File: src/rtl/alu_seq_defs.sv
// Shared definitions for the nibble-serial ALU sequencer: op codes,
// FSM state encoding and the slice width.
package alu_seq_defs;

    localparam int NIB_W = 4;

    // Op codes; bit 2 is the B-invert / carry-in control.
    localparam logic [2:0] OP_AND = 3'b000;
    localparam logic [2:0] OP_OR  = 3'b001;
    localparam logic [2:0] OP_ADD = 3'b010;
    localparam logic [2:0] OP_SUB = 3'b110;
    localparam logic [2:0] OP_SLT = 3'b111;

    typedef enum logic [1:0] {
        S_IDLE = 2'd0,
        S_RUN  = 2'd1,
        S_DONE = 2'd2
    } state_t;

endpackage

File: src/rtl/FourBitALU.sv
// Four-bit ALU slice: AND / OR / add with optional B inversion.
// op[1:0]: 00 AND, 01 OR, 10 sum, 11 pass 'less' into bit 0.
// op[2] inverts B; the caller supplies the matching carry-in.
module FourBitALU (
    input  logic [3:0] a,
    input  logic [3:0] b,
    input  logic       cin,
    input  logic       less,
    input  logic [2:0] op,
    output logic [3:0] result,
    output logic       cout,
    output logic       zero,
    output logic       overflow
);

    logic [3:0] bb;
    logic [3:0] low;
    logic [4:0] full;

    // Ripple add with an explicit carry into bit 3 for the overflow flag.
    always_comb begin
        bb   = op[2] ? ~b : b;
        low  = {1'b0, a[2:0]} + {1'b0, bb[2:0]} + {3'b000, cin};
        full = {1'b0, a} + {1'b0, bb} + {4'b0000, cin};
        case (op[1:0])
            2'b00:   result = a & bb;
            2'b01:   result = a | bb;
            2'b10:   result = full[3:0];
            default: result = {3'b000, less};
        endcase
        cout     = full[4];
        overflow = low[3] ^ full[4];
        zero     = (result == 4'h0);
    end

endmodule

File: src/rtl/alu_nibble_sequencer.sv
// Nibble-serial WIDTH-bit ALU: drives one FourBitALU slice per cycle,
// LSB nibble first, chaining carry through a register.
// Request/response handshakes: a transfer happens on a rising edge where
// valid and ready are both high; the producer holds valid and data stable
// until that edge, and the result stays frozen while out_valid && !out_ready.
// Optional build macro ALU_SEQ_PERF_CNT_EN adds perf_ops / perf_busy counters.
module alu_nibble_sequencer
    import alu_seq_defs::*;
#(
    parameter  int WIDTH = 32,
    localparam int NIB   = WIDTH / 4
) (
    input  logic             clk,
    input  logic             reset,
    input  logic             in_valid,
    output logic             in_ready,
    input  logic [WIDTH-1:0] in_a,
    input  logic [WIDTH-1:0] in_b,
    input  logic [2:0]       in_op,
    output logic             out_valid,
    input  logic             out_ready,
    output logic [WIDTH-1:0] out_result,
    output logic             out_cout,
    output logic             out_overflow,
    output logic             out_zero
`ifdef ALU_SEQ_PERF_CNT_EN
    ,
    output logic [31:0]      perf_ops,
    output logic [31:0]      perf_busy
`endif
);

    localparam int IW = $clog2(NIB);

    state_t           state;
    logic [WIDTH-1:0] a_q;
    logic [WIDTH-1:0] b_q;
    logic [2:0]       op_q;
    logic [IW-1:0]    idx;
    logic             carry;
    logic             zero_acc;

    logic [NIB_W-1:0] sl_a;
    logic [NIB_W-1:0] sl_b;
    logic [2:0]       sl_op;
    logic [NIB_W-1:0] sl_res;
    logic             sl_cout;
    logic             sl_zero;
    logic             sl_ovf;
    logic             is_logic;
    logic             is_slt;
    logic             last;
    logic             slt_bit;

    // Nibble select and slice op mapping; undefined codes run as add/sub.
    always_comb begin
        sl_a     = a_q[{idx, 2'b00} +: NIB_W];
        sl_b     = b_q[{idx, 2'b00} +: NIB_W];
        is_logic = (op_q == OP_AND) || (op_q == OP_OR);
        is_slt   = (op_q == OP_SLT);
        sl_op    = is_logic ? op_q : {op_q[2], 2'b10};
        last     = (idx == IW'(NIB - 1));
        slt_bit  = sl_res[3] ^ sl_ovf;
    end

    FourBitALU u_slice (
        .a        (sl_a),
        .b        (sl_b),
        .cin      (carry),
        .less     (1'b0),
        .op       (sl_op),
        .result   (sl_res),
        .cout     (sl_cout),
        .zero     (sl_zero),
        .overflow (sl_ovf)
    );

    // Control FSM with registered handshake outputs and result/flag capture.
    always_ff @(posedge clk) begin
        if (reset) begin
            state        <= S_IDLE;
            in_ready     <= 1'b1;
            out_valid    <= 1'b0;
            out_result   <= '0;
            out_cout     <= 1'b0;
            out_overflow <= 1'b0;
            out_zero     <= 1'b1;
            idx          <= '0;
            carry        <= 1'b0;
            zero_acc     <= 1'b1;
            a_q          <= '0;
            b_q          <= '0;
            op_q         <= OP_AND;
        end else begin
            case (state)
                S_IDLE: begin
                    if (in_valid) begin
                        a_q      <= in_a;
                        b_q      <= in_b;
                        op_q     <= in_op;
                        carry    <= in_op[2];
                        idx      <= '0;
                        zero_acc <= 1'b1;
                        in_ready <= 1'b0;
                        state    <= S_RUN;
                    end
                end
                S_RUN: begin
                    out_result[{idx, 2'b00} +: NIB_W] <= sl_res;
                    carry    <= sl_cout;
                    zero_acc <= zero_acc & sl_zero;
                    if (last) begin
                        state     <= S_DONE;
                        out_valid <= 1'b1;
                        if (is_slt) begin
                            out_result   <= {{(WIDTH-1){1'b0}}, slt_bit};
                            out_zero     <= ~slt_bit;
                            out_cout     <= sl_cout;
                            out_overflow <= sl_ovf;
                        end else if (is_logic) begin
                            out_zero     <= zero_acc & sl_zero;
                            out_cout     <= 1'b0;
                            out_overflow <= 1'b0;
                        end else begin
                            out_zero     <= zero_acc & sl_zero;
                            out_cout     <= sl_cout;
                            out_overflow <= sl_ovf;
                        end
                    end else begin
                        idx <= idx + 1'b1;
                    end
                end
                S_DONE: begin
                    if (out_ready) begin
                        out_valid <= 1'b0;
                        in_ready  <= 1'b1;
                        state     <= S_IDLE;
                    end
                end
                default: begin
                    state     <= S_IDLE;
                    in_ready  <= 1'b1;
                    out_valid <= 1'b0;
                end
            endcase
        end
    end

`ifdef ALU_SEQ_PERF_CNT_EN
    // Completed-op and busy-cycle counters, free-running with wrap.
    always_ff @(posedge clk) begin
        if (reset) begin
            perf_ops  <= '0;
            perf_busy <= '0;
        end else begin
            if (out_valid && out_ready) perf_ops <= perf_ops + 32'd1;
            if (state != S_IDLE)        perf_busy <= perf_busy + 32'd1;
        end
    end
`endif

endmodule

File: config.mk
export PLATFORM = ihp-sg13g2
export DESIGN_NAME = alu_nibble_sequencer
export DESIGN_NICKNAME = d
export VERILOG_FILES = /design/src/rtl/alu_seq_defs.sv /design/src/rtl/FourBitALU.sv /design/src/rtl/alu_nibble_sequencer.sv
export SDC_FILE = /design/constraint.sdc
export NUM_CORES = 1
export LEC_CHECK = 0
export ABC_AREA = 1
export BUFFER_PORTS_ARGS = -buffer_cell sg13g2_buf_2
export CAP_MARGIN = 20
export CORE_AREA = 20 20 164 167
export CTS_BUF_LIST = sg13g2_buf_2 sg13g2_buf_4 sg13g2_buf_8
export DETAILED_ROUTE_END_ITERATION = 8
export DIE_AREA = 0 0 184 187
export HOLD_SLACK_MARGIN = 0.06
export PLACE_DENSITY = 0.78
export SYNTH_ARGS = -nofsm -noshare
export SYNTH_HDL_FRONTEND = slang
export SYNTH_SLANG_ARGS = --single-unit
File: constraint.sdc
create_clock -name clk -period 1.92 [get_ports clk]
set_clock_uncertainty 0.2 [all_clocks]
set_input_delay 0.384 -clock clk [delete_from_list [all_inputs] [get_ports clk]]
set_output_delay 0.384 -clock clk [all_outputs]
set_load 0.05 [all_outputs]
==> summary.txt, run 1 <==
Synthesis
  – Sequential share of the synthesized area: 51.40%
  – Synth warn: 1
  – Mean area per synthesized cell: 14.55 µm²
  – Number of distinct library cell variants in the gate-level netlist after synthesis: 30
  – Number of storage elements in the synthesis netlist: 111
  – Synthesized instance count: 727
  – Area of the mapped netlist: 10,580 µm²

Floorplan
  – Chip Height: 187 µm
  – Number of tap instances: 0
  – Overall die area: 34,410 µm²
  – Standard-cell row count: 38
  – Starting Density: 51.32%
  – Core box area: 20,620 µm²
  – Number of top-level pins: 108
  – Horizontal die dimension: 184 µm

Critical path
  – Maximum fanout along the worst path: 8
  – Sort of element at the start of the critical path: flip-flop
  – Type of element capturing the critical path: flip-flop
  – Worst endpoint required time: 1830 ps
  – Data arrival time of the critical path: 1940 ps
  – Register-to-Register Path Depth: 18
  – Crit Reg-Reg Startpoint: idx[0]
  – CP Class: flip-flop to flip-flop
  – Launching element of the worst setup path: idx[0]

Min path
  – Cell depth of the worst min-delay path: 2
  – Hold WC Path Type: flip-flop to flip-flop
  – HP Start: a_q[23]

Global route
  – First-pass GRT wire length: 35.50 mm
  – GRT Resource Usage Total: 8.991%
  – Total gr overflow: 0
  – Largest net degree at the start of global routing: 17
  – Initial antenna violation count: 0
  – Via count of the first global-routing pass: 5,657

Clock network
  – Hold Buf Count CTS: 0
  – Clock slew seen by the registers of the worst setup and hold paths: 40 ps
  – Later-pin clock latency in the skew report: 230 ps
  – Number of CTS-inserted buffers: 17
  – TritonCTS clock tree: done
  – Number of H-tree levels: 4
  – Maximum clock path buffer count: 2
  – Total number of clock tree sinks: 111
  – Buffer type at the clock tree root: buf_8

Layout
  – Flip-flop and latch area: 5441 µm²
  – Area overhead of the layout relative to synthesis: 26.62%
  – Highest-count cells in the layout ignoring fill and taps: 144 x a21oi_1, 119 x buf_2, 111 x tiehi, 109 x dfrbpq_1, 103 x inv_1
  – Inserted Diodes: 0
  – Share of post-route cells with drive strength above 1: 17.87%
  – Final standard cell utilization of the core: 64.98%
  – Fillcell total: 1,091
  – Most common cell after layout, fill and taps aside: a21oi_1
  – Number of nets in the layout: 1,107
  – Area taken by multi-input logic gates: 4148 µm²

Timing
  – RSZ-0062 raised after global routing: true
  – Final WS setup: -119.0 ps
  – Maximum achievable frequency: 490.4 MHz
  – Final critical-path share of the clock period: 106.2%
  – Transition at the pin with the smallest max-transition slack: 313.5 ps
  – Setup-violating endpoint count in the final report: 34
  – Number of endpoints with negative hold slack in the final report: 0
  – Number of max-fanout violations in the final report: 1
  – Worst slew margin relative to its limit: 87.50%
  – Post-layout minimum cycle time: 2039 ps
  – Max-slew violation count: 0

Place
  – HPWL after DPL: 18.16 mm
  – Post-placement worst setup slack: -117.8 ps
  – PortBufs: 107
  – Gpl congestion: 0.5318

Routing
  – Wire length per cell: 21.77 µm
  – DR pass1 iterations: 4
  – Final Routed Wirelength: 22.53 mm
  – Post-detailed-route count of antenna-violating nets: 0
  – Total via count in the routed design: 5,556
  – Initial DRC count: 269
  – Number of design rule violations left after detail routing: 0
  – Routed vias/inst: 5.368

Power
  – Maximum VDD drop: 8.893 mV
  – Leakage power of the design: 514.3 nW
  – Total power density per cell area: 391.4 nW/µm²

Flow run
  – Reported max-cap violation count: 0

Outcome
  – Outcome: finished, violations left
  – Failing checks: max-fanout violations, negative setup slack
## worst max-delay path, stage by stage (launching register included)
cell and delay (ps):
dfrbpq_2 210, nor2_2 130, buf_8 120, nand2_2 40
nand2_1 40, nor2_2 40, nand2_2 30, nand3_1 140
nand3_1 100, a21oi_2 80, o21ai_1 170, nand2_2 110
nand2_2 50, nand2_2 50, nand3_1 60, nand2_2 80
buf_8 100, o21ai_1 90, a21oi_1 70
## where the power goes
part           switching (mW)  internal, mW
combinational           0.432         0.282
clock                   0.523         0.647
sequential             0.0643          3.29
## metal layers
metal	GRT usage [%]	part of all wire [%]	wire [µm]	vias up
Metal1	-	-	-	2996
Metal2	22.78	54	12090	2461
Metal3	14.23	44	9965	99
Metal4	0.04034	2.1	478	0
Metal5	0	0	0	-
## flip-flops by register name (all words and copies together), names as in the netlist
name          count
zero_acc          1
out_overflow      1
op_q              3
b_q              32
a_q              32
out_result       32
carry             1
out_cout          1
out_valid         1
out_zero          1
in_ready          1
idx               3
state             2
## final timing paths
check	end	slack, ps
worst min register to register	a_q[23]	90
worst max-delay path	out_result[11]	-120
worst max register to register	out_result[11]	-120
worst min-delay path	a_q[23]	90
## Yosys cell counts
cell,count,share of area (%)
and2_1,2,0.17
nand2_1,102,7.0
nand2b_2,1,0.14
a21oi_1,146,13
nand4_1,5,0.51
buf_16,1,0.43
buf_8,4,0.89
a21oi_2,1,0.14
nand2b_1,14,1.2
nor2b_1,2,0.17
a221oi_1,5,0.69
a22oi_1,9,0.92
nor2_2,3,0.31
tiehi,1,0.069
xor2_1,1,0.14
buf_4,1,0.14
inv_4,2,0.21
buf_1,36,2.5
nand2_2,9,0.93
nand3b_1,1,0.12
inv_2,4,0.27
nor3_2,2,0.31
a21o_1,1,0.12
xnor2_1,4,0.55
nor2_1,24,1.6
nor3_1,2,0.17
o21ai_1,100,8.6
nand3_1,28,2.4
dfrbpq_1,111,51
inv_1,105,5.4
## metrics by stage
stage	hold slack (ps)	instances	cell area [µm²]	TNS, ps	power, mW
floorplan	66.07	837	11380	0	3.787
detailed placement	83.03	1009	12850	-2043	4.057
CTS	92.62	1033	13350	-406.0	5.253
finish	89.45	1035	13400	-2413	5.243
global placement	78.02	1009	12850	-1055	4.045
global route	96.58	1035	13400	-6825	5.423
## what timing repair did
| item | 4_1_cts | 5_1_grt |
|---|---|---|
| gates resized for setup | 12 | 9 |
| endpoints found under the setup margin | 34 | 37 |
| pin swaps | 11 | 20 |
| setup buffers | 6 | 3 |
## layout make-up
| class | instances | share of cell area, % |
|---|---|---|
| clock buffers | 17 | 2.993 |
| clock inverters | 1 | 0.04063 |
| inverters | 111 | 4.714 |
| multi-input cells | 462 | 30.96 |
| flip-flops and latches | 111 | 40.62 |
| tie cells | 111 | 6.014 |
| repair buffers | 222 | 14.66 |
## cell families (layout without fill, tap and decap cells)
kind of cell | after synthesis | count (layout) | synth area share [%]
other | 1 | 111 | 0.06860
buffers and inverters | 153 | 351 | 9.810
XOR/XNOR | 5 | 5 | 0.6860
AND/OR/NAND/NOR | 195 | 195 | 15.08
AO/OA/AOI/OAI | 262 | 262 | 22.96
flip-flops | 111 | 111 | 51.40
No activity file was read; power rests on OpenSTA's default activity.
==> inputs of run 2 (changes only) <==
==> constraint.sdc (replaced) <==
create_clock -name clk -period 1.92 [get_ports clk]
set_clock_uncertainty 0.2 [all_clocks]
set_input_delay 0.288 -clock clk [delete_from_list [all_inputs] [get_ports clk]]
set_output_delay 0.288 -clock clk [all_outputs]
set_load 0.05 [all_outputs]
==> run 2 against run 1 <==
The flow still finishes with violations (max-fanout violations, negative setup slack). Clock power about the same. Critical endpoint is now out_result[7]. Core utilization increased by 4.7 points. Sequential share of layout area decreased by 2.8 points. Count of clock-buffer cells in the layout unchanged. Flip-flop and latch count unchanged.
==> summary.txt, run 2 (same netlist as run 1, synthesis figures left out) <==
Clock network
  – Buffer type at the clock tree root: buf_8
  – Number of H-tree levels: 4 (unchanged)
  – Clock slew seen by the registers of the worst setup and hold paths: 30 ps (about the same)
  – Total number of clock tree sinks: 111 (unchanged)
  – Number of CTS-inserted buffers: 17 (unchanged)
  – Maximum clock path buffer count: 2 (unchanged)
  – Later-pin clock latency in the skew report: 230 ps (about the same)
  – TritonCTS clock tree: done

Timing
  – Post-layout minimum cycle time: 2033 ps (-6.336 ps)
  – Transition at the pin with the smallest max-transition slack: 293.8 ps (-19.71 ps)
  – Setup-violating endpoint count in the final report: 19 (-44%)
  – Final critical-path share of the clock period: 105.9% (-0.33 points)
  – RSZ-0062 raised after global routing: true
  – Max-slew violation count: 0 (unchanged)
  – Number of max-fanout violations in the final report: 1 (unchanged)
  – Final TNS setup: -1313 ps (+1100 ps)
  – Number of endpoints with negative hold slack in the final report: 0 (unchanged)
  – Maximum achievable frequency: 492.0 MHz (+0.31%)
  – Final WS setup: -112.6 ps (+6.336 ps)
  – Worst slew margin relative to its limit: 88.28% (+0.79 points)

Routing
  – Final Routed Wirelength: 23.87 mm (+6.0%)
  – Routed vias/inst: 5.448 (+1.5%)
  – Wire length per cell: 21.88 µm (+0.53%)
  – Total via count in the routed design: 5,944 (+7.0%)
  – Initial DRC count: 301 (+12%)
  – Number of design rule violations left after detail routing: 0 (unchanged)
  – DR pass1 iterations: 5 (+1)
  – Post-detailed-route count of antenna-violating nets: 0 (unchanged)

Layout
  – Final standard cell utilization of the core: 69.71% (+4.7 points)
  – Biggest registers after layout: a_q x32, b_q x32, out_result x32
  – Highest-count cells in the layout ignoring fill and taps: 142 x a21oi_1, 119 x buf_2, 111 x tiehi, 109 x dfrbpq_1, 103 x inv_1
  – Most common cell after layout, fill and taps aside: a21oi_1
  – Area overhead of the layout relative to synthesis: 35.84%
  – Inserted Diodes: 0 (unchanged)
  – Share of post-route cells with drive strength above 1: 17.14% (-0.73 points)
  – Number of nets in the layout: 1,163 (+5.1%)

Critical path
  – CP Class: flip-flop to flip-flop
  – Data arrival time of the critical path: 1940 ps (about the same)
  – Register-to-Register Path Depth: 16 (-2)
  – Sort of element at the start of the critical path: flip-flop
  – Maximum fanout along the worst path: 7 (-1)
  – Worst endpoint required time: 1830 ps (about the same)
  – Type of element capturing the critical path: flip-flop

Global route
  – Initial antenna violation count: 0 (unchanged)
  – Total gr overflow: 0 (unchanged)
  – GRT Resource Usage Total: 9.541% (+0.55 points)
  – Via count of the first global-routing pass: 5,918 (+4.6%)
  – First-pass GRT wire length: 37.67 mm (+6.1%)
  – Largest net degree at the start of global routing: 17 (unchanged)

Outcome
  – Failing checks: max-fanout violations, negative setup slack
  – Outcome: finished, violations left

Power
  – Clock network fraction of total power: 22.1% (-0.2 points)
  – Total power density per cell area: 371.5 nW/µm² (-5.1%)
  – Internal Pwr Total: 4.294 mW (+1.7%)
  – Leakage power of the design: 488.9 nW (-4.9%)
  – Maximum VDD drop: 6.732 mV (-24%)
  – Register share of total power: 62.9% (-1.2 points)
  – Total Power: 5.339 mW (+1.8%)
  – Switching Fraction: 19.58% (+0.13 points)
  – Switching component of the power: 1.045 mW (+2.5%)
  – Combinational power share: 15.0% (+1.4 points)

Place
  – Post-placement worst setup slack: -162.7 ps (-44.98 ps)
  – Gpl congestion: 0.5266 (-0.98%)
  – HPWL after DPL: 17.56 mm (-3.3%)
  – PortBufs: 107 (unchanged)

Flow run
  – Reported max-cap violation count: 0 (unchanged)

Min path
  – Hold WC Path Type: input port to flip-flop
  – Cell depth of the worst min-delay path: 3 (+1)

Floorplan
  – Core box area: 20,620 µm² (unchanged)
  – Horizontal die dimension: 184 µm (unchanged)
  – Number of top-level pins: 108 (unchanged)
  – Overall die area: 34,410 µm² (unchanged)
  – Starting Density: 51.32% (unchanged)
  – Number of tap instances: 0 (unchanged)
  – Standard-cell row count: 38 (unchanged)
  – Chip Height: 187 µm (unchanged)
==> run 2: layout make-up <==
cell class / count / area [µm²]
clock buffer: 17 / 401.0
clock inverter: 1 / 5.443
fill: 971 / 6243
inverter: 111 / 631.4
multi-input combinational: 462 / 4160
sequential: 111 / 5441
tie: 111 / 805.6
timing repair buffer: 278 / 2927
==> run 2: power by group through the flow <==
stage | sequential (mW) | combinational [mW] | clock, mW
finish | 3.36 | 0.800 | 1.18
global route | 3.37 | 0.880 | 1.28
CTS | 3.36 | 0.755 | 1.21
detailed placement | 3.39 | 0.660 | 0
global placement | 3.39 | 0.652 | 0
floorplan | 3.39 | 0.396 | 0
==> run 2: through the flow <==
step                      hold WS (ps)  cell area [µm²]  cells
after floorplan                  66.07            11380    837
after global placement           76.73            12770   1000
after detailed placement         82.64            12770   1000
after CTS                        61.49            14260   1086
after global routing             65.04            14370   1091
final                            78.65            14370   1091
==> run 2: timing repair <==
action	4_1_cts	5_1_grt
gates resized for setup	16	13
endpoints found under the hold margin	63	2
setup buffers	8	5
hold buffers	60	2
setup endpoints to repair	34	36
pin swaps	7	7
==> run 2: path summary, 6_finish.rpt <==
check	start	end	slack (ps)
worst max register to register	idx[0]	out_result[7]	-110
worst max-delay path	idx[0]	out_result[7]	-110
worst min-delay path	in_a[23]	a_q[23]	80
worst min register to register	a_q[0]	a_q[0]	90
==> run 2: per-layer routing <==
metal	wire length (µm)	track usage (%)	vias to the layer above
Metal5	47	0	-
Metal4	934	0.08069	5
Metal3	10230	14.38	172
Metal2	12670	25.09	2646
Metal1	-	-	3121
==> run 2: worst max-delay path, cell delays in order (launching register included) <==
cell      delay [ps]
dfrbpq_2         230
nor2_2            70
buf_2            100
nand2_1           50
nand4_1          160
o21ai_1           90
xnor2_1          130
nor2_1            70
o21ai_1          180
nand2_2          100
nand2_2           50
nand2_2           50
nand3_1           60
nand2_2           90
buf_8            110
o21ai_1          100
a21oi_1           80
